<file path="src/rtl/sva_verdict_arb.sv">
// Round-robin verdict arbiter: buffers one succ/fail/lazy verdict per checker and
// serializes them onto a valid/ready report channel with a gclk timestamp.
module sva_verdict_arb #(
  parameter int NCHK  = 4,
  parameter int TS_W  = 16,
  parameter int CNT_W = 16
) (
  input  logic                     gclk,
  input  logic                     grst,
  input  logic [NCHK-1:0]          chk_succ,
  input  logic [NCHK-1:0]          chk_fail,
  input  logic [NCHK-1:0]          chk_lazy,
  input  logic                     clr,
  output logic                     out_valid,
  input  logic                     out_ready,
  output logic [$clog2(NCHK)-1:0]  out_src,
  output logic [1:0]               out_kind,
  output logic [TS_W-1:0]          out_ts,
  output logic [CNT_W-1:0]         succ_cnt,
  output logic [CNT_W-1:0]         fail_cnt,
  output logic [NCHK-1:0]          ovf,
  output logic                     busy
);

  localparam int SRC_W = $clog2(NCHK);

  typedef enum logic [1:0] {
    K_NONE = 2'd0,
    K_SUCC = 2'd1,
    K_FAIL = 2'd2,
    K_LAZY = 2'd3
  } kind_e;

  logic [TS_W-1:0]  ts;
  logic [NCHK-1:0]  slot_vld;
  kind_e            slot_kind [NCHK];
  logic [TS_W-1:0]  slot_ts   [NCHK];
  logic [SRC_W-1:0] rr_ptr;

  logic             load_en;
  logic             accept;
  logic             gnt_any;
  logic [SRC_W-1:0] gnt_idx;
  logic [SRC_W-1:0] scan_idx;
  logic [SRC_W-1:0] rr_nxt;
  logic [NCHK-1:0]  gnt_oh;
  logic [NCHK-1:0]  evt;
  logic [NCHK-1:0]  ovf_set;
  kind_e            new_kind [NCHK];

  assign load_en = !out_valid || out_ready;
  assign accept  = out_valid && out_ready;
  assign busy    = (|slot_vld) || out_valid;

  // First valid slot at or above rr_ptr, wrapping modulo NCHK.
  always_comb begin
    gnt_any  = 1'b0;
    gnt_idx  = '0;
    scan_idx = '0;
    for (int unsigned k = 0; k < NCHK; k++) begin
      scan_idx = SRC_W'((32'(rr_ptr) + k) % NCHK);
      if (!gnt_any && slot_vld[scan_idx]) begin
        gnt_any = 1'b1;
        gnt_idx = scan_idx;
      end
    end
    gnt_oh = '0;
    if (load_en && gnt_any) gnt_oh[gnt_idx] = 1'b1;
    rr_nxt = (gnt_idx == SRC_W'(NCHK - 1)) ? '0 : gnt_idx + 1'b1;
  end

  // Per-checker capture: fail > succ > lazy; drops and multi-pulses flag ovf.
  always_comb begin
    for (int unsigned i = 0; i < NCHK; i++) begin
      evt[i] = chk_succ[i] | chk_fail[i] | chk_lazy[i];
      if (chk_fail[i])      new_kind[i] = K_FAIL;
      else if (chk_succ[i]) new_kind[i] = K_SUCC;
      else if (chk_lazy[i]) new_kind[i] = K_LAZY;
      else                  new_kind[i] = K_NONE;
      ovf_set[i] = (chk_succ[i] & chk_fail[i]) | (chk_succ[i] & chk_lazy[i]) |
                   (chk_fail[i] & chk_lazy[i]) |
                   (evt[i] & slot_vld[i] & ~gnt_oh[i]);
    end
  end

  always_ff @(posedge gclk or posedge grst) begin
    if (grst) begin
      ts        <= '0;
      rr_ptr    <= '0;
      out_valid <= 1'b0;
      out_src   <= '0;
      out_kind  <= K_NONE;
      out_ts    <= '0;
      succ_cnt  <= '0;
      fail_cnt  <= '0;
      ovf       <= '0;
      slot_vld  <= '0;
      for (int unsigned i = 0; i < NCHK; i++) begin
        slot_kind[i] <= K_NONE;
        slot_ts[i]   <= '0;
      end
    end else begin
      ts <= ts + 1'b1;

      if (load_en) begin
        if (gnt_any) begin
          out_valid <= 1'b1;
          out_src   <= gnt_idx;
          out_kind  <= slot_kind[gnt_idx];
          out_ts    <= slot_ts[gnt_idx];
          rr_ptr    <= rr_nxt;
        end else begin
          out_valid <= 1'b0;
        end
      end

      // A slot being granted this edge may take a fresh verdict on the same edge.
      for (int unsigned i = 0; i < NCHK; i++) begin
        if (evt[i] && (!slot_vld[i] || gnt_oh[i])) begin
          slot_vld[i]  <= 1'b1;
          slot_kind[i] <= new_kind[i];
          slot_ts[i]   <= ts;
        end else if (gnt_oh[i]) begin
          slot_vld[i] <= 1'b0;
        end
      end

      if (clr) begin
        succ_cnt <= '0;
        fail_cnt <= '0;
        ovf      <= '0;
      end else begin
        if (accept && out_kind == K_SUCC && succ_cnt != '1) succ_cnt <= succ_cnt + 1'b1;
        if (accept && out_kind == K_FAIL && fail_cnt != '1) fail_cnt <= fail_cnt + 1'b1;
        ovf <= ovf | ovf_set;
      end
    end
  end

endmodule

</file>
<file path="config.mk">
export PLATFORM = asap7
export DESIGN_NAME = sva_verdict_arb
export DESIGN_NICKNAME = d
export VERILOG_FILES = /design/src/rtl/sva_verdict_arb.sv
export SDC_FILE = /design/constraint.sdc
export NUM_CORES = 1
export LEC_CHECK = 0
export BUFFER_PORTS_ARGS = -buffer_cell BUFx2_ASAP7_75t_R
export CAP_MARGIN = 30
export CORE_MARGIN = 1
export CORE_UTILIZATION = 60
export CORNER = BC
export DETAILED_ROUTE_END_ITERATION = 10
export PLACE_DENSITY_LB_ADDON = 0.3
export SLEW_MARGIN = 20
export SYNTH_ARGS = -nofsm -noshare
export SYNTH_HDL_FRONTEND = slang
export SYNTH_SLANG_ARGS = --single-unit
</file>
<file path="constraint.sdc">
# times in ps, capacitances in fF
create_clock -name gclk -period 780 [get_ports gclk]
set_input_delay 78 -clock gclk [delete_from_list [all_inputs] [get_ports gclk]]
set_output_delay 78 -clock gclk [all_outputs]
set_load 2 [all_outputs]
</file>
<file path="asap7_excerpts/config.mk">
# Excerpt of asap7/config.mk
# A value set with ?= is a default, which the design's own settings replace.
export DONT_USE_CELLS          = *x1p*_ASAP7* *xp*_ASAP7*
export DONT_USE_CELLS          += SDF* ICG*
export IO_PLACER_H             ?= M4
export IO_PLACER_V             ?= M5
export PLACE_DENSITY ?= 0.60
export MIN_ROUTING_LAYER       ?= M2
export MIN_CLK_ROUTING_LAYER   ?= M4
export MAX_ROUTING_LAYER       ?= M7
</file>
<file path="asap7_excerpts/tech.lef">
# Excerpt of asap7/lef/asap7_tech_1x_201209.lef
LAYER M2
  TYPE ROUTING ;
  DIRECTION HORIZONTAL ;
  WIDTH 0.018 ;
  PITCH 0.045 0.036 ;
END M2
LAYER M3
  TYPE ROUTING ;
  DIRECTION VERTICAL ;
  PITCH 0.036 ;
  WIDTH 0.018 ;
END M3
LAYER M4
  TYPE ROUTING ;
  DIRECTION HORIZONTAL ;
  PITCH 0.048 ;
  WIDTH 0.024 ;
END M4
LAYER M5
  TYPE ROUTING ;
  DIRECTION VERTICAL ;
  PITCH 0.048 ;
  WIDTH 0.024 ;
END M5
LAYER M6
  TYPE ROUTING ;
  DIRECTION HORIZONTAL ;
  PITCH 0.064 ;
  WIDTH 0.032 ;
END M6
LAYER M7
  TYPE ROUTING ;
  DIRECTION VERTICAL ;
  PITCH 0.064 ;
  WIDTH 0.032 ;
  TYPE ROUTING ;
  DIRECTION VERTICAL ;
END M7
# Excerpt of asap7/lef/asap7sc7p5t_28_R_1x_220121a.lef
SITE asap7sc7p5t
  CLASS CORE ;
  SIZE 0.054 BY 0.270 ;
END asap7sc7p5t
</file>
<file path="asap7_excerpts/setRC.tcl">
# Excerpt of asap7/setRC.tcl
# Resistance in kohm and capacitance in fF, per um of wire. Final timing uses extracted values instead.
set_layer_rc -layer M2 -resistance 4.62311E-02 -capacitance 1.84542E-01
set_layer_rc -layer M3 -resistance 3.63251E-02 -capacitance 1.53955E-01
set_layer_rc -layer M4 -resistance 2.03083E-02 -capacitance 1.89434E-01
set_layer_rc -layer M5 -resistance 1.93005E-02 -capacitance 1.71593E-01
set_layer_rc -layer M6 -resistance 1.18619E-02 -capacitance 1.76146E-01
set_layer_rc -layer M7 -resistance 1.25311E-02 -capacitance 1.47030E-01
set_wire_rc -signal -resistance 3.23151E-02 -capacitance 1.73323E-01
set_wire_rc -clock -resistance 5.13971E-02 -capacitance 1.44549E-01
</file>
<file path="asap7_excerpts/cells.lib">
/* Excerpt of the cell library that the flow read, with its values unchanged. It holds, for a
   selection of cell families, the type with the most instances after synthesis (run 1). Some cells
   of the worst setup path after layout (run 1) are included. Delay tables are given for some arcs
   of that path, cut to the rows and columns near its slews and loads. Where several tables fit an
   arc's edges, the slowest sets its delay; tables that set no delay on this path are left out.
   Further tables are examples, with their first few index points only. All files have the units and
   conditions of the first. Everything else is left out. */
/* asap7/lib/NLDM/asap7sc7p5t_AO_RVT_FF_nldm_211120.lib.gz */
library (asap7sc7p5t_AO_RVT_FF_nldm_211120) {
  delay_model : table_lookup;
  capacitive_load_unit (1,ff);
  leakage_power_unit : "1pW";
  time_unit : "1ps";
  voltage_unit : "1V";
  nom_temperature : 0;
  nom_voltage : 0.77;
  operating_conditions (PVT_0P77V_0C) {
    process : 1;
    temperature : 0;
    voltage : 0.77;
  }
  lu_table_template (delay_template_7x7_x1) {
    variable_1 : input_net_transition;
    variable_2 : total_output_net_capacitance;
  }
  power_lut_template (power_template_7x7_x1) {
    variable_1 : input_transition_time;
    variable_2 : total_output_net_capacitance;
  }
  cell (AO32x1_ASAP7_75t_R) {
    area : 0.11664;
    pin (Y) {
      direction : output;
      function : "(A1 * A2 * A3) + (B1 * B2)";
      max_capacitance : 46.08;
      timing () {
        related_pin : "A2";
        timing_sense : positive_unate;
        timing_type : combinational;
        when : "(A1 * A3 * B1 * !B2)";
        cell_fall (delay_template_7x7_x1) {
          index_1 ("80, 160");
          index_2 ("23.04, 46.08");
          values ( \
            "88.4024, 141.656", \
            "98.5528, 151.879" \
          );
        }
      }
    }
    pin (A1) {
      direction : input;
      capacitance : 0.555933;
      rise_capacitance : 0.551033;
      fall_capacitance : 0.555933;
    }
    pin (A2) {
      direction : input;
      capacitance : 0.469737;
      rise_capacitance : 0.469737;
      fall_capacitance : 0.466388;
    }
    pin (A3) {
      direction : input;
      capacitance : 0.517448;
      rise_capacitance : 0.517448;
      fall_capacitance : 0.513832;
    }
    pin (B1) {
      direction : input;
      capacitance : 0.485909;
      rise_capacitance : 0.485159;
      fall_capacitance : 0.485909;
    }
    pin (B2) {
      direction : input;
      capacitance : 0.443089;
      rise_capacitance : 0.443089;
      fall_capacitance : 0.437955;
    }
  }
  cell (AOI211x1_ASAP7_75t_R) {
    area : 0.17496;
    pin (Y) {
      direction : output;
      function : "(!A1 * !B * !C) + (!A2 * !B * !C)";
      max_capacitance : 46.08;
      timing () {
        related_pin : "A1";
        timing_sense : negative_unate;
        timing_type : combinational;
        cell_fall (delay_template_7x7_x1) {
          index_1 ("10, 20, 40");
          index_2 ("5.76, 11.52, 23.04");
          values ( \
            "32.618, 55.6875, 101.597", \
            "34.6337, 57.7447, 103.589", \
            "38.7082, 61.7836, 107.546" \
          );
        }
      }
    }
    pin (A1) {
      direction : input;
      capacitance : 0.91577;
      rise_capacitance : 0.9071;
      fall_capacitance : 0.91577;
    }
    pin (A2) {
      direction : input;
      capacitance : 0.997;
      rise_capacitance : 0.981187;
      fall_capacitance : 0.997;
    }
    pin (B) {
      direction : input;
      capacitance : 0.975073;
      rise_capacitance : 0.958762;
      fall_capacitance : 0.975073;
    }
    pin (C) {
      direction : input;
      capacitance : 1.05968;
      rise_capacitance : 1.05968;
      fall_capacitance : 1.05803;
    }
  }
  cell (AOI22x1_ASAP7_75t_R) {
    area : 0.1458;
    leakage_power () {
      value : 122.703;
    }
    pin (Y) {
      direction : output;
      function : "(!A1 * !B1) + (!A1 * !B2) + (!A2 * !B1) + (!A2 * !B2)";
      max_capacitance : 46.08;
      timing () {
        related_pin : "A2";
        timing_sense : negative_unate;
        timing_type : combinational;
        when : "(A1 * !B1 * B2)";
        cell_rise (delay_template_7x7_x1) {
          index_1 ("80, 160");
          index_2 ("0.72, 1.44");
          values ( \
            "20.6173, 24.5355", \
            "27.6393, 32.6268" \
          );
        }
      }
      internal_power () {
        related_pin : "B2";
        when : "(!A1 * !A2 * B1)";
        rise_power (power_template_7x7_x1) {
          index_1 ("5, 10, 20");
          index_2 ("0.72, 1.44");
          values ( \
            "0.582733, 0.590136", \
            "0.571042, 0.578656", \
            "0.563474, 0.56732" \
          );
        }
      }
    }
    pin (A1) {
      direction : input;
      capacitance : 1.19891;
      rise_capacitance : 1.19891;
      fall_capacitance : 1.18192;
    }
    pin (A2) {
      direction : input;
      capacitance : 1.33496;
      rise_capacitance : 1.33496;
      fall_capacitance : 1.33453;
    }
    pin (B1) {
      direction : input;
      capacitance : 1.10319;
      rise_capacitance : 1.10246;
      fall_capacitance : 1.10319;
    }
    pin (B2) {
      direction : input;
      capacitance : 1.24856;
      rise_capacitance : 1.23395;
      fall_capacitance : 1.24856;
    }
  }
}
/* asap7/lib/NLDM/asap7sc7p5t_INVBUF_RVT_FF_nldm_220122.lib.gz */
library (asap7sc7p5t_INVBUF_RVT_FF_nldm_211120) {
  lu_table_template (delay_template_7x7_x1) {
    variable_1 : input_net_transition;
    variable_2 : total_output_net_capacitance;
  }
  cell (BUFx2_ASAP7_75t_R) {
    area : 0.0729;
    leakage_power () {
      value : 86.9786;
    }
    pin (Y) {
      direction : output;
      function : "A";
      max_capacitance : 92.16;
    }
    pin (A) {
      direction : input;
      capacitance : 0.577042;
      rise_capacitance : 0.577042;
      fall_capacitance : 0.576706;
    }
  }
  cell (INVx1_ASAP7_75t_R) {
    area : 0.04374;
    leakage_power () {
      value : 32.6162;
    }
    pin (Y) {
      direction : output;
      function : "!A";
      max_capacitance : 46.08;
    }
    pin (A) {
      direction : input;
      capacitance : 0.683716;
      rise_capacitance : 0.683678;
      fall_capacitance : 0.683716;
    }
  }
  cell (INVx2_ASAP7_75t_R) {
    area : 0.05832;
    pin (Y) {
      direction : output;
      function : "!A";
      max_capacitance : 92.16;
      timing () {
        related_pin : "A";
        timing_sense : negative_unate;
        timing_type : combinational;
        cell_rise (delay_template_7x7_x1) {
          index_1 ("40, 80, 160");
          index_2 ("2.88, 5.76, 11.52");
          values ( \
            "14.9511, 21.1601, 30.3434", \
            "20.1642, 28.4331, 40.8575", \
            "27.3995, 38.5863, 55.3843" \
          );
        }
      }
    }
    pin (A) {
      direction : input;
      capacitance : 1.32045;
      rise_capacitance : 1.31949;
      fall_capacitance : 1.32045;
    }
  }
}
/* asap7/lib/NLDM/asap7sc7p5t_SIMPLE_RVT_FF_nldm_211120.lib.gz */
library (asap7sc7p5t_SIMPLE_RVT_FF_nldm_250407) {
  lu_table_template (delay_template_7x7) {
    variable_1 : input_net_transition;
    variable_2 : total_output_net_capacitance;
  }
  cell (AND2x2_ASAP7_75t_R) {
    area : 0.08748;
    cell_leakage_power : 91.3895;
    leakage_power () {
      value : 91.3895;
    }
    pin (Y) {
      direction : output;
      function : "(A * B)";
      max_capacitance : 92.16;
    }
    pin (A) {
      direction : input;
      capacitance : 0.565527;
      rise_capacitance : 0.565527;
      fall_capacitance : 0.554236;
    }
    pin (B) {
      direction : input;
      capacitance : 0.577011;
      rise_capacitance : 0.576139;
      fall_capacitance : 0.577011;
    }
  }
  cell (OR3x1_ASAP7_75t_R) {
    area : 0.08748;
    pin (Y) {
      direction : output;
      function : "(A) + (B) + (C)";
      max_capacitance : 46.08;
      timing () {
        related_pin : "C";
        timing_sense : positive_unate;
        timing_type : combinational;
        cell_fall (delay_template_7x7) {
          index_1 ("160, 320");
          index_2 ("11.52, 23.04, 46.08");
          values ( \
            "65.1403, 92.0723, 145.468", \
            "78.1133, 105.19, 158.615" \
          );
        }
      }
    }
    pin (A) {
      direction : input;
      capacitance : 0.653695;
      rise_capacitance : 0.653695;
      fall_capacitance : 0.652467;
    }
    pin (B) {
      direction : input;
      capacitance : 0.613187;
      rise_capacitance : 0.60146;
      fall_capacitance : 0.613187;
    }
    pin (C) {
      direction : input;
      capacitance : 0.646268;
      rise_capacitance : 0.633163;
      fall_capacitance : 0.646268;
    }
  }
}
/* asap7/lib/NLDM/asap7sc7p5t_SEQ_RVT_FF_nldm_220123.lib */
library (asap7sc7p5t_SEQ_RVT_FF_nldm_220123) {
  lu_table_template (delay_template_7x7) {
    variable_1 : input_net_transition;
    variable_2 : total_output_net_capacitance;
  }
  power_lut_template (passive_power_template_7x1) {
    variable_1 : input_transition_time;
  }
  cell (DFFASRHQNx1_ASAP7_75t_R) {
    area : 0.37908;
    leakage_power () {
      value : 190.671;
    }
    pin (QN) {
      direction : output;
      function : "IQN";
      max_capacitance : 46.08;
      timing () {
        related_pin : "CLK";
        timing_sense : non_unate;
        timing_type : rising_edge;
        cell_fall (delay_template_7x7) {
          index_1 ("5, 10, 20");
          index_2 ("5.76, 11.52");
          values ( \
            "56.3899, 71.9257", \
            "57.9249, 73.4601", \
            "60.73, 76.2625" \
          );
        }
      }
    }
    pin (CLK) {
      direction : input;
      capacitance : 0.503152;
      rise_capacitance : 0.503152;
      fall_capacitance : 0.502958;
      internal_power () {
        when : "(!D * !RESETN * !SETN * !QN)";
        rise_power (passive_power_template_7x1) {
          index_1 ("5, 10");
          values ( \
            "0.3345, 0.32966" \
          );
        }
      }
    }
    pin (D) {
      direction : input;
      capacitance : 0.623429;
      rise_capacitance : 0.623429;
      fall_capacitance : 0.620511;
    }
    pin (RESETN) {
      direction : input;
      capacitance : 0.802909;
      rise_capacitance : 0.802909;
      fall_capacitance : 0.800303;
    }
    pin (SETN) {
      direction : input;
      capacitance : 1.16446;
      rise_capacitance : 1.16211;
      fall_capacitance : 1.16446;
    }
    ff (IQN,IQNN) {
      clear : "!SETN";
      clocked_on : "CLK";
      next_state : "!D";
      preset : "!RESETN";
    }
  }
}
</file>
# == After elaboration in Yosys (flattened, before gate mapping) ==
# Cells that the tools add are included.
# totals
ff_bits,151
latchBits,0
ramBits,0
romBits,0
output_inout_bits,58
word_cells,174
memories,0
# op_classes
add_sub_neg,7
mul,0
n_div,0
n_lt_le_gt_ge,7
eq_ne,5
shift,0
muxes,52
bitwise,46
n_reduce_logical,36
# ops
op,n
$mux W16,6
$add A16 B1 Y16 const B,3
$mux W2,19
$bmux W16 S2,1
$ne A16 B16 Y1 const B,2
$and A1 B1 Y1,20
$or A1 B1 Y1,20
$mux W1,18
$lt A2 B3 Y1 const B,5
$logic_and A1 B1 Y1,14
$reduce_bool A2 Y1,6
$bmux W1 S2,4
$logic_not A1 Y1,8
$mux W4,2
$logic_or A1 B1 Y1,6
$add A2 B1 Y2 const B,2
$add A2 B2 Y2 const B,2
$bmux W2 S2,1
$eq A2 B2 Y1 const B,2
$not A1 Y1,4
$or A4 B4 Y4,1
$reduce_or A4 Y1,1
$ge A3 B3 Y1 const B,1
$not A2 Y3,1
4 further kinds,4

# == Logic depth before layout (Yosys ltp) ==
# Gate-level depths: netlist (run 1).
# logic_depth
ltp_word,22
depth_mapped,10
mapped_depth_nobuf,5

# == Worst setup path after synthesis (run 1) ==
# Ideal clock, no wire load.
# synth_path
path_kind,input port to flip-flop
from,input port out_ready
to,register slot_ts[15] (netlist bit)
setup_time_ps,15.7
arrival_time_ps,224.6
slack_ps,539.7
path_stages,8
path_buffers,3
path_cell_list,NOR2x1 OR2x2 BUFx6f OR4x1 OR3x1 BUFx3 BUFx12f AOI22x1
# synth_between
elab_chain_cells,5
# synth_lines
element,line,source
start: declaration,15,"input logic out_ready,"
$logic_or A1 B1 Y1,51,assign load_en = !out_valid || out_ready;
$logic_and A1 B1 Y1,68,if (load_en && gnt_any) gnt_oh[gnt_idx] = 1'b1;
$mux W4,68,
$logic_or A1 B1 Y1,119,if (evt[i] && (!slot_vld[i] || gnt_oh[i])) begin
$logic_and A1 B1 Y1,119,
end signal: indexed assignment,122,slot_ts[i] <= ts;
end: declaration,37,logic [TS_W-1:0] slot_ts [NCHK];
# Every way passes these cells.
# A chain may end at the register's enable or synchronous reset.

# == Worst setup path after layout (run 1) ==
# layout_path
from,register rr_ptr[1]
to,register slot_ts[55] (netlist bit)
# layout_between
elab_chain_cells,19
# layout_lines
element,line,source
start: declaration,38,logic [SRC_W-1:0] rr_ptr;
start signal: assignment,111,rr_ptr <= rr_nxt;
"parallel branches: the longest is 16 deep, another holds $lt A2 B3 Y1",-,
$mux W4 (*),68,
$logic_or A1 B1 Y1 (*),119,
$logic_and A1 B1 Y1 (*),119,
# Every way passes the cells marked *. The select of a mux whose other input is x is not followed.

# == Use of the excerpt's cells after synthesis (run 1) ==
# synth_cells_by_type
lib_cell,n,total_area_um2
DFFASRHQNx1,151,57.241
AND2x2,84,7.348
INVx1,80,3.499
AOI22x1,56,8.165
BUFx2,49,3.572
OR3x1,30,2.624
AO32x1,15,1.750
AOI211x1,6,1.050
INVx2,1,0.058
other types (29),315,38.681
all cells,787,123.988

# == Cell delays on the worst setup path of the routed design (run 1) ==
# Loads are pin plus wire capacitance. Wire resistance can move a delay away from a plain table lookup.
# layout_path_start
path_kind,flip-flop to flip-flop
launch_clock_arrival_ps,62.8
# layout_path_arcs
lib_cell,arc,edges,input_wire_delay_ps,input_transition_ps,fanout,load_cap_fF,cell_delay_ps
DFFASRHQNx1,CLK->QN,rise->fall,0.0,11.9,10,10.92,71.5
INVx2,A->Y,fall->rise,1.5,68.7,4,3.37,19.9
AOI211x1,A1->Y,rise->fall,0.3,25.0,16,19.89,90.7
OR3x1,C->Y,fall->fall,1.6,196.8,27,26.62,101.4
AO32x1,A2->Y,fall->fall,2.0,144.6,16,23.77,94.2
AOI22x1,A2->Y,fall->rise,8.2,133.3,1,0.75,25.5
# layout_capture
arrival_time_ps,479.7
required_ps,825.4
slack_ps,345.8

==> summary.md, run 1 <==
| Metric | Value |
|---|---|
| Die H | `16.4 um` |
| Wire per inst | `2.29 um` |
| Post-CTS sizing | `0` |
| Cell variety after synth | `38` |
| # IOs | `74` |
| Initial Utilization | `61.7%` |
| Clock-pin transition on the worst setup and hold timing paths | `13 ps` |
| # port buffers | `73` |
| DPL Wire Length | `1.68 mm` |
| Horiz. Die Dim | `16.4 um` |
| Largest net degree at the start of global routing | `66` |
| CP Capture Point | `slot_ts[55]` |
| Static leakage | `65.7 nW` |
| Cell accounting for the most synthesized area | `DFFASRHQNx1` |
| Ratio of cells with drive above 1 in the final layout | `29.1%` |
| Worst slew pin tran | `197 ps` |
| Sinks on Clock Net | `151` |
| Slew margin rel. | `38.5%` |
| Gpl congestion | `0.563` |
| Setup CP Type | `flip-flop to flip-flop` |
| CTS tree | `built` |
| DR pass1 iterations | `4` |
| Synth Register Bits | `151` |
| Iter 0 DRT Violations | `154` |
| Most common cell in the netlist | `DFFASRHQNx1` |
| Total track usage | `11.4%` |
| Sequential share of the synthesized area | `46.2%` |
| Total negative slack | `0 ps` |
| VDD IR max | `2530 uV` |
| First-pass GRT wire length | `3.91 mm` |
| Reg2reg end | `slot_ts[55]` |
| Via count | `8,464` |
| Max-cap viol count | `0` |
| Reg-to-reg critical path startpoint | `rr_ptr[1]` |
| Max Slew Vio Count | `0` |
| Syn_area_per_cell | `0.158 um^2` |
| Clk buf depth | `2` |
| DR vias/cell | `7.87` |
| Total power per unit cell area | `8260 mW/mm^2` |
| Setup violators final | `0` |
| Fin crit period | `434 ps` |
| Synth area leaders | `DFFASRHQNx1, AOI22x1, AND2x2` |
| Post-route ant nets | `0` |
| Die area | `268 um^2` |
| Ant. Diodes | `0` |
| # rows | `52` |
| CP Launch Type | `flip-flop` |
| Num CTS Buffers | `17` |
| Critical Path Fanout Max | `27` |
| Yosys top cell area share | `46.2%` |
| Nets | `975` |
| Crit path DAT | `480 ps` |
| Synth async-reset ratio | `100%` |
| Worst-Skew Late Latency | `63 ps` |
| Mapped cell area | `124 um^2` |
| Power, Total | `0.00114 W` |
| Final period util | `55.7%` |
| Worst path required time | `825 ps` |
| Dominant synthesized flop cell | `DFFASRHQNx1` |
| Final Hold Violating Endpoints | `0` |
| Hold-fix buffers at CTS | `0` |
| RSZ-0062 raised after global routing | `false` |
| Setup crit end kind | `flip-flop` |
| Critical Path Source | `rr_ptr[1]` |
| R2R Setup Slk | `346 ps` |
| Vias in the first global route | `7,483` |
| Status | `finished clean` |
| Cell count after synthesis | `787` |
| Syn. warnings | `1` |
| Grt ovf | `0` |
| Maximum clock rate | `2.30 GHz` |
| Htree depth | `4` |
| Clk root buf | `BUFx4` |
| Core area | `201 um^2` |
| Synth cell count leaders | `DFFASRHQNx1, AND2x2, INVx1, AOI22x1, BUFx2` |
| P&R area growth vs syn | `11.5%` |
| Setup bufs post-CTS | `0` |
| R2R depth | `5` |
| Setup Skew | `4.43 ps` |
| Hold Path Class | `input port to flip-flop` |
| DR DRC count | `0` |
| Routed WL | `2.47 mm` |
==> registers in the layout, indices dropped and copies added (netlist names) <==
register   flops
ts            16
ovf            4
out_valid      1
slot_kind      8
slot_ts       64
out_kind       2
succ_cnt      16
fail_cnt      16
out_src        2
out_ts        16
slot_vld       4
rr_ptr         2
==> power breakdown <==
group	internal (W)	switching [W]	total [W]
logic	0.000213	0.000207	0.000421
registers	0.000391	0.0000647	0.000456
clock network	0.000140	0.000127	0.000266
total	0.000744	0.000399	0.00114
==> kinds of logic (layout without fill, tap and decap cells) <==
group,after synthesis,after routing,synth area share [%]
AND/OR/NAND/NOR,239,239,17.8
AO/OA/AOI/OAI,221,221,25.0
buffers and inverters,154,188,8.36
flip-flops,151,151,46.2
XOR/XNOR,18,18,2.33
adder cells (fa/ha/maj),3,3,0.317
other,1,151,0.0353
==> layout by cell type, fill, tap and decap left out, types with 16 or more instances in the layout <==
master and count:
BUFx10 16, INVx1 79, OAI21x1 24, AND2x2 84
BUFx2 74, TIEHIx1 151, OA211x2 24, AO21x1 16
DFFASRHQNx1 151, AND3x1 31, AOI22x1 56, NAND2x1 17
OR4x1 19, AOI21x1 23, AND4x1 24, OR3x1 30
==> through the flow <==
stage	hold WS [ps]	utilization [%]	instance area [um^2]	std cells	setup slack, ps
5_1_grt	22.7	68.8	138	1075	336
6_report	24.1	68.8	138	1075	346
3_5_place_dp	38.8	66.0	133	1043	358
2_1_floorplan	28.3	-	131	937	419
3_3_place_gp	38.8	65.8	132	1042	360
4_1_cts	22.5	68.7	138	1074	351
==> layout make-up <==
class	instances	area, um^2
repair buffers	76	6.05
inverters	81	3.59
well taps	104	3.03
flip-flops and latches	151	57.2
clock buffers	19	3.62
multi-input cells	481	56.3
clock inverters	12	1.81
tie cells	151	6.60
fillers	1042	62.6
==> layer usage <==
metal	vias to the layer above	routed length (um)	GRT usage [%]
M1	2988	-	-
M2	4753	872	28.7
M3	659	1190	21.9
M4	64	340	2.80
M5	0	60	2.71
M6	0	0	0
M7	-	0	0
==> worst max-delay path: stages, from the launching register on <==
cell and delay [ps]:
DFFASRHQNx1 72, INVx2 20, AOI211x1 91, OR3x1 101, AO32x1 94, AOI22x1 25
==> how the worst min path moves through the flow <==
stage	startpoint	to	slack, ps	depth (start not counted)
finish	chk_fail[3]	slot_kind[0]	24	2
global route	chk_fail[0]	slot_kind[6]	23	2
CTS	chk_fail[3]	slot_kind[0]	23	2
detailed placement	slot_ts[46]	slot_ts[46]	39	1
global placement	slot_ts[45]	slot_ts[45]	39	1
floorplan	ts[0]	ts[0]	28	0
Power figures use the tool's default switching activity.
==> run 2, diff against run 1 <==
ABC_AREA = 1   (was unset)
clock period = 400 ps   (was 780 ps; I/O delays follow)
==> run 2 against run 1 <==
  * Count of clock-buffer cells in the layout up 5
  * Sequential power is 42% higher
  * Routed wire length is 1.8% lower
  * Fmax rose by 21%
  * Sequential share of layout area fell by 4.0 points
  * Critical path depth grew 9
  * Critical endpoint is now slot_ts[21]
  * Largest power group is now combinational logic
==> summary.md, run 2 <==
| Metric | Value |
|---|---|
| Crit path DAT | `414 ps` |
| Syn_area_per_cell | `0.137 um^2` |
| DR DRC count | `0` |
| Max-cap viol count | `0` |
| Most frequent CP cell | `NAND2x1` |
| Total track usage | `10.7%` |
| Sequential share of the synthesized area | `42.7%` |
| CP Cell Sequence | `BUFx3, NOR2x1, INVx1, NAND2x1, NOR2x1, AND2x2, AO21x2, INVx2, OAI21x1, OAI21x1, BUFx6f, NAND2x2, NAND2x1, NAND2x1` |
| Worst path max stage delay | `65 ps` |
| Dominant synthesized flop cell | `DFFASRHQNx1` |
| Synth Register Bits | `151` |
| Final Cell Area | `153 um^2` |
| Cell count after synthesis | `977` |
| Setup Skew | `5.01 ps` |
| CP Capture Point | `slot_ts[21]` |
| Num CTS Buffers | `17` |
| Largest reg by FF count | `slot_ts` |
| Ant. Diodes | `0` |
| Setup violators final | `0` |
| Ratio of cells with drive above 1 in the final layout | `17.3%` |
| Most common cell in the netlist | `NAND2x1` |
| Post-route ant nets | `0` |
| Critical Path Fanout Max | `22` |
| Clk buf depth | `2` |
| Post-Route Utilization | `69.2%` |
| Status | `finished clean` |
| Worst path required time | `455 ps` |
| Fin crit period | `359 ps` |
| Slew margin rel. | `53.3%` |
| Initial Utilization | `60.5%` |
| Sinks on Clock Net | `151` |
| Final period util | `89.8%` |
| Total power per unit cell area | `18,600 mW/mm^2` |
| Final Hold Violating Endpoints | `0` |
| Largest delay share family, worst path | `simple AND/OR/NAND/NOR gates` |
| Most common cell after layout, fill and taps aside | `NAND2x1` |
| Total negative slack | `0 ps` |
| Worst slew pin tran | `150 ps` |
| Horiz. Die Dim | `16.9 um` |
| Clock-pin transition on the worst setup and hold timing paths | `12 ps` |
| Vias in the first global route | `8,035` |
| Setup bufs post-CTS | `0` |
| Highest metal used | `M5` |
| Iter 0 DRT Violations | `114` |
| Synth area leaders | `DFFASRHQNx1, NAND2x1, OAI21x1` |
| Reg-to-reg critical path startpoint | `rr_ptr[0]` |
| Max Slew Vio Count | `0` |
| Largest net degree at the start of global routing | `48` |
| Dpl cell area | `147 um^2` |
| Critical Path Source | `rr_ptr[0]` |
| RSZ-0062 raised after global routing | `false` |
| Fillers | `1,182` |
| Via count | `8,697` |
| R2R Setup Slk | `41 ps` |
| # IOs | `74` |
| Htree depth | `4` |
| Cell variety after synth | `36` |
| Maximum clock rate | `2.79 GHz` |
| CP Launch Type | `flip-flop` |
| Gpl congestion | `0.557` |
| Grt ovf | `0` |
| Slowest cell on crit path | `DFFASRHQNx1` |
| Routed WL | `2.42 mm` |
| Most frequent cells in the layout | `NAND2x1, INVx1, DFFASRHQNx1, TIEHIx1, OAI21x1` |
| Wire per inst | `1.83 um` |
| Die area | `287 um^2` |
| M4 routed WL | `252 um` |
| Worst-Skew Late Latency | `63 ps` |
| # rows | `55` |
| Static leakage | `75.2 nW` |
| DR vias/cell | `6.57` |
| Synth cell count leaders | `NAND2x1, INVx1, DFFASRHQNx1, OAI21x1, AOI21x1` |
| First-pass GRT wire length | `3.97 mm` |
| Synth async-reset ratio | `100%` |
| Critical Path Stages | `14` |
| Yosys top cell area share | `42.7%` |
| # port buffers | `73` |
| Syn. warnings | `1` |
| Setup CP Type | `flip-flop to flip-flop` |
| Core area | `221 um^2` |
| DPL Wire Length | `1.71 mm` |
| Hold Path Class | `input port to flip-flop` |
| Die H | `16.9 um` |
| Reg2reg end | `slot_ts[21]` |
| VDD IR max | `13,800 uV` |
| R2R depth | `14` |
| DR pass1 iterations | `4` |
| Nets | `1,217` |
| M2 WL | `856 um` |
| P&R area growth vs syn | `14.5%` |
| Max FFs per register | `64` |
| Clk root buf | `BUFx4` |
| Mapped cell area | `134 um^2` |
| Cell accounting for the most synthesized area | `DFFASRHQNx1` |
| M3 routed WL | `1.26 mm` |
| CP bufs+invs | `4` |
| Setup crit end kind | `flip-flop` |
| CTS tree | `built` |
-- run 2: cell count changes after synthesis, sizes merged, moves of 17 or more --
cell	change
BUF	-33
AOI22	-53
OR3	-28
AND4	-22
AND2	-61
OR4	-18
OA211	-23
NAND3	+57
OAI21	+63
NOR2	+42
INV	+96
AOI21	+35
XOR2	+17
NAND2	+196
-- run 2: worst min path at each step --
stage,start,to,slack [ps],depth (start not counted)
after CTS,chk_fail[2],slot_kind[2],0.6,3
after global routing,chk_fail[3],slot_kind[0],1,3
final,chk_fail[3],slot_kind[0],4,3
after detailed placement,ts[8],slot_ts[56],38,1
after floorplan,chk_fail[0],slot_kind[6],35,1
after global placement,ts[2],slot_ts[50],37,1
-- run 2: logic make-up (layout without fill, tap and decap cells) --
kind of cell | count (synthesis) | after routing | share of synthesized area (%)
compound gates | 200 | 200 | 16.8
xor+xnor | 27 | 27 | 3.24
buf+inv | 217 | 303 | 8.65
flops | 151 | 151 | 42.7
other cells | 1 | 151 | 0.0327
simple gates | 381 | 381 | 28.5
-- run 2: worst reg2reg max path, stage by stage (launching register included) --
cell and delay (ps):
DFFASRHQNx1 65, BUFx3 32, NOR2x1 16, INVx1 13
NAND2x1 11, NOR2x1 11, AND2x2 18, AO21x2 26
INVx2 18, OAI21x1 23, OAI21x1 15, BUFx6f 26
NAND2x2 43, NAND2x1 24, NAND2x1 9
-- run 2: metal layers --
layer | GRT usage [%] | vias up
M7 | 0 | -
M6 | 0 | 0
M5 | 2.24 | 0
M4 | 2.23 | 49
M3 | 22.5 | 523
M2 | 25.6 | 4804
M1 | - | 3321
-- run 2: timing repair --
item,4_1_cts,5_1_grt
resized for setup,0,0
endpoints found under the hold margin,10,1
setup endpoints to repair,0,0
hold buffers,5,1
-- run 2: cell type report --
class                      count  area, um^2  area share, %
tap                          110        3.21           2.09
clock buffer                  24        4.88           3.19
multi-input combinational    608        65.0           42.4
inverter                     177        7.90           5.16
tie                          151        6.60           4.31
clock inverter                 7       0.642          0.419
sequential                   151        57.2           37.3
timing repair buffer          95        7.74           5.05
-- run 2: stage by stage --
stage | hold WS [ps] | setup slack [ps] | std cells | total power [W]
3_5_place_dp | 37.6 | 46.9 | 1286 | 0.00228
4_1_cts | 0.555 | 43.9 | 1322 | 0.00287
5_1_grt | 1.39 | 27.6 | 1323 | 0.00296
2_1_floorplan | 35.2 | 77.1 | 1127 | 0.00211
3_3_place_gp | 37.2 | 53.3 | 1285 | 0.00227
6_report | 3.95 | 41.0 | 1323 | 0.00286
-- run 2: where the power goes --
| part | internal (W) | switching (W) | total [W] |
|---|---|---|---|
| clock | 0.000353 | 0.000232 | 0.000585 |
| sequential | 0.000586 | 0.0000627 | 0.000649 |
| combinational | 0.000463 | 0.00116 | 0.00162 |
| total | 0.00140 | 0.00146 | 0.00286 |
==> run 3, diff against run 2 <==
PLACE_DENSITY = 0.81   (was unset)
PLACE_DENSITY_LB_ADDON = unset   (was 0.3)
==> run 3 against run 2 <==
  * Sequential share of layout area rose by 0.071 points
  * Via count increased by 1.1%
  * Total power is 1.3% lower
  * Routed wire length grew 2.4%
  * Worst hold slack worse by 1.5 ps
  * Sequential power down 0.9%
  * Worst setup slack improved by 19 ps
  * Final cell count increased by 0.15%
  * First-iteration DRC count decreased by 2.6%
  * Fmax is 5.7% higher
  * Highest routed layer unchanged
==> summary.md, run 3 (synthesized netlist as in run 2, its figures left out) <==
| Metric | Value |
|---|---|
| CP Cell Sequence | `BUFx3, INVx4, NOR2x1, NOR2x1, NAND2x2, INVx3, AND2x2, AO21x2, INVx2, OAI21x1, OAI21x1, BUFx6f, NAND2x2, NAND2x1, NAND2x1` |
| Num CTS Buffers | `17` |
| M3 routed WL | `1.30 mm` |
| Total negative slack | `0 ps` |
| Total track usage | `10.9%` |
| Final Hold Violating Endpoints | `0` |
| Post-route ant nets | `0` |
| Ant. Diodes | `0` |
| Setup violators final | `0` |
| # rows | `55` |
| Max-cap viol count | `0` |
| Horiz. Die Dim | `16.9 um` |
| Worst-Skew Late Latency | `62 ps` |
| Grt ovf | `0` |
| Max Slew Vio Count | `0` |
| Clk buf depth | `2` |
| Ratio of cells with drive above 1 in the final layout | `17.4%` |
| Setup CP Type | `flip-flop to flip-flop` |
| CP Launch Type | `flip-flop` |
| Htree depth | `4` |
| VDD IR max | `10,600 uV` |
| Die H | `16.9 um` |
| Via count | `8,792` |
| Routed WL | `2.48 mm` |
| RSZ-0062 raised after global routing | `false` |
| DR vias/cell | `6.64` |
| Core area | `221 um^2` |
| Gpl congestion | `0.562` |
| Slew margin rel. | `54.9%` |
| Nets | `1,219` |
| DPL Wire Length | `1.79 mm` |
| DR DRC count | `0` |
| Maximum clock rate | `2.94 GHz` |
| P&R area growth vs syn | `14.2%` |
| Crit path DAT | `396 ps` |
| Status | `finished clean` |
| Largest reg by FF count | `slot_ts` |
| M4 routed WL | `261 um` |
| # IOs | `74` |
| Most frequent cells in the layout | `NAND2x1, INVx1, DFFASRHQNx1, TIEHIx1, OAI21x1` |
| Sinks on Clock Net | `151` |
| Critical Path Fanout Max | `22` |
| Die area | `287 um^2` |
| Hold path depth | `3` |
| Max FFs per register | `64` |
| Wire per inst | `1.87 um` |
| First-pass GRT wire length | `4.05 mm` |
| # port buffers | `73` |
| Hold Path Class | `input port to flip-flop` |
| Fin crit period | `340 ps` |
| Largest net degree at the start of global routing | `46` |
| CTS tree | `built` |
| Final period util | `84.9%` |
| Worst path required time | `456 ps` |
| Power, Total | `0.00282 W` |
| Worst slew pin tran | `144 ps` |
| Setup crit end kind | `flip-flop` |
| Total power per unit cell area | `18,400 mW/mm^2` |
| Clk root buf | `BUFx4` |
| Slowest cell on crit path | `DFFASRHQNx1` |
| Initial Utilization | `60.5%` |
| Vias in the first global route | `8,295` |
| Static leakage | `74.9 nW` |
| Clock-pin transition on the worst setup and hold timing paths | `12 ps` |
| R2R depth | `15` |
| Worst path max stage delay | `42 ps` |
| DR pass1 iterations | `4` |
| M2 WL | `876 um` |
| Iter 0 DRT Violations | `111` |
| Setup Skew | `4.13 ps` |
| Most common cell after layout, fill and taps aside | `NAND2x1` |
| Highest metal used | `M5` |
run 3: through the flow:
stage	utilization, %	worst slack [ps]	std cells	instance area (um^2)	hold slack, ps
floorplan	-	77.1	1127	140	35.2
global placement	66.5	74.9	1288	147	37.5
detailed placement	66.7	70.1	1289	148	37.6
CTS	69.1	66.2	1325	153	1.04
global route	69.1	50.8	1325	153	0.451
finish	69.1	60.2	1325	153	2.47
run 3: path summary, 6_finish.rpt:
| path | slack (ps) | from | end |
|---|---|---|---|
| hold / removal | 2 | chk_fail[3] | slot_kind[0] |
| hold reg to reg | 37 | ts[5] | slot_ts[53] |
| max in group asynchronous | 303 | grst | ts[14] |
| setup reg to reg | 60 | rr_ptr[0] | slot_ts[19] |
| min in group asynchronous | 5 | grst | fail_cnt[9] |
| setup / recovery | 60 | rr_ptr[0] | slot_ts[19] |
run 3: per-layer routing:
metal | GRT usage (%) | vias up
M1 | - | 3324
M2 | 25.7 | 4909
M3 | 23.1 | 503
M4 | 2.41 | 56
M5 | 2.14 | 0
M6 | 0 | 0
M7 | 0 | -
run 3: critical path: cells and delay by family, from the launching register on:
family | cells | cell delay (ps)
simple gates | 7 | 129
buf+inv | 5 | 86
compound gates | 3 | 61
flops | 1 | 42
run 3: cell type report:
type / count / area (um^2)
fill: 1141 / 68.4
inverter: 177 / 7.90
clock buffer: 25 / 4.58
clock inverter: 6 / 0.467
timing repair buffer: 97 / 7.93
multi-input combinational: 608 / 65.0
tie: 151 / 6.60
tap: 110 / 3.21
sequential: 151 / 57.2
run 3: power breakdown:
part	switching, W	internal (W)
Sequential	0.0000569	0.000586
Clock	0.000220	0.000320
Combinational	0.00117	0.000467
run 3: what timing repair did:
action / CTS / global route
resized for setup: 0 / 0
setup buffers: 0 / 0
endpoints found under the hold margin: 17 / 0
hold buffers: 5 / 0
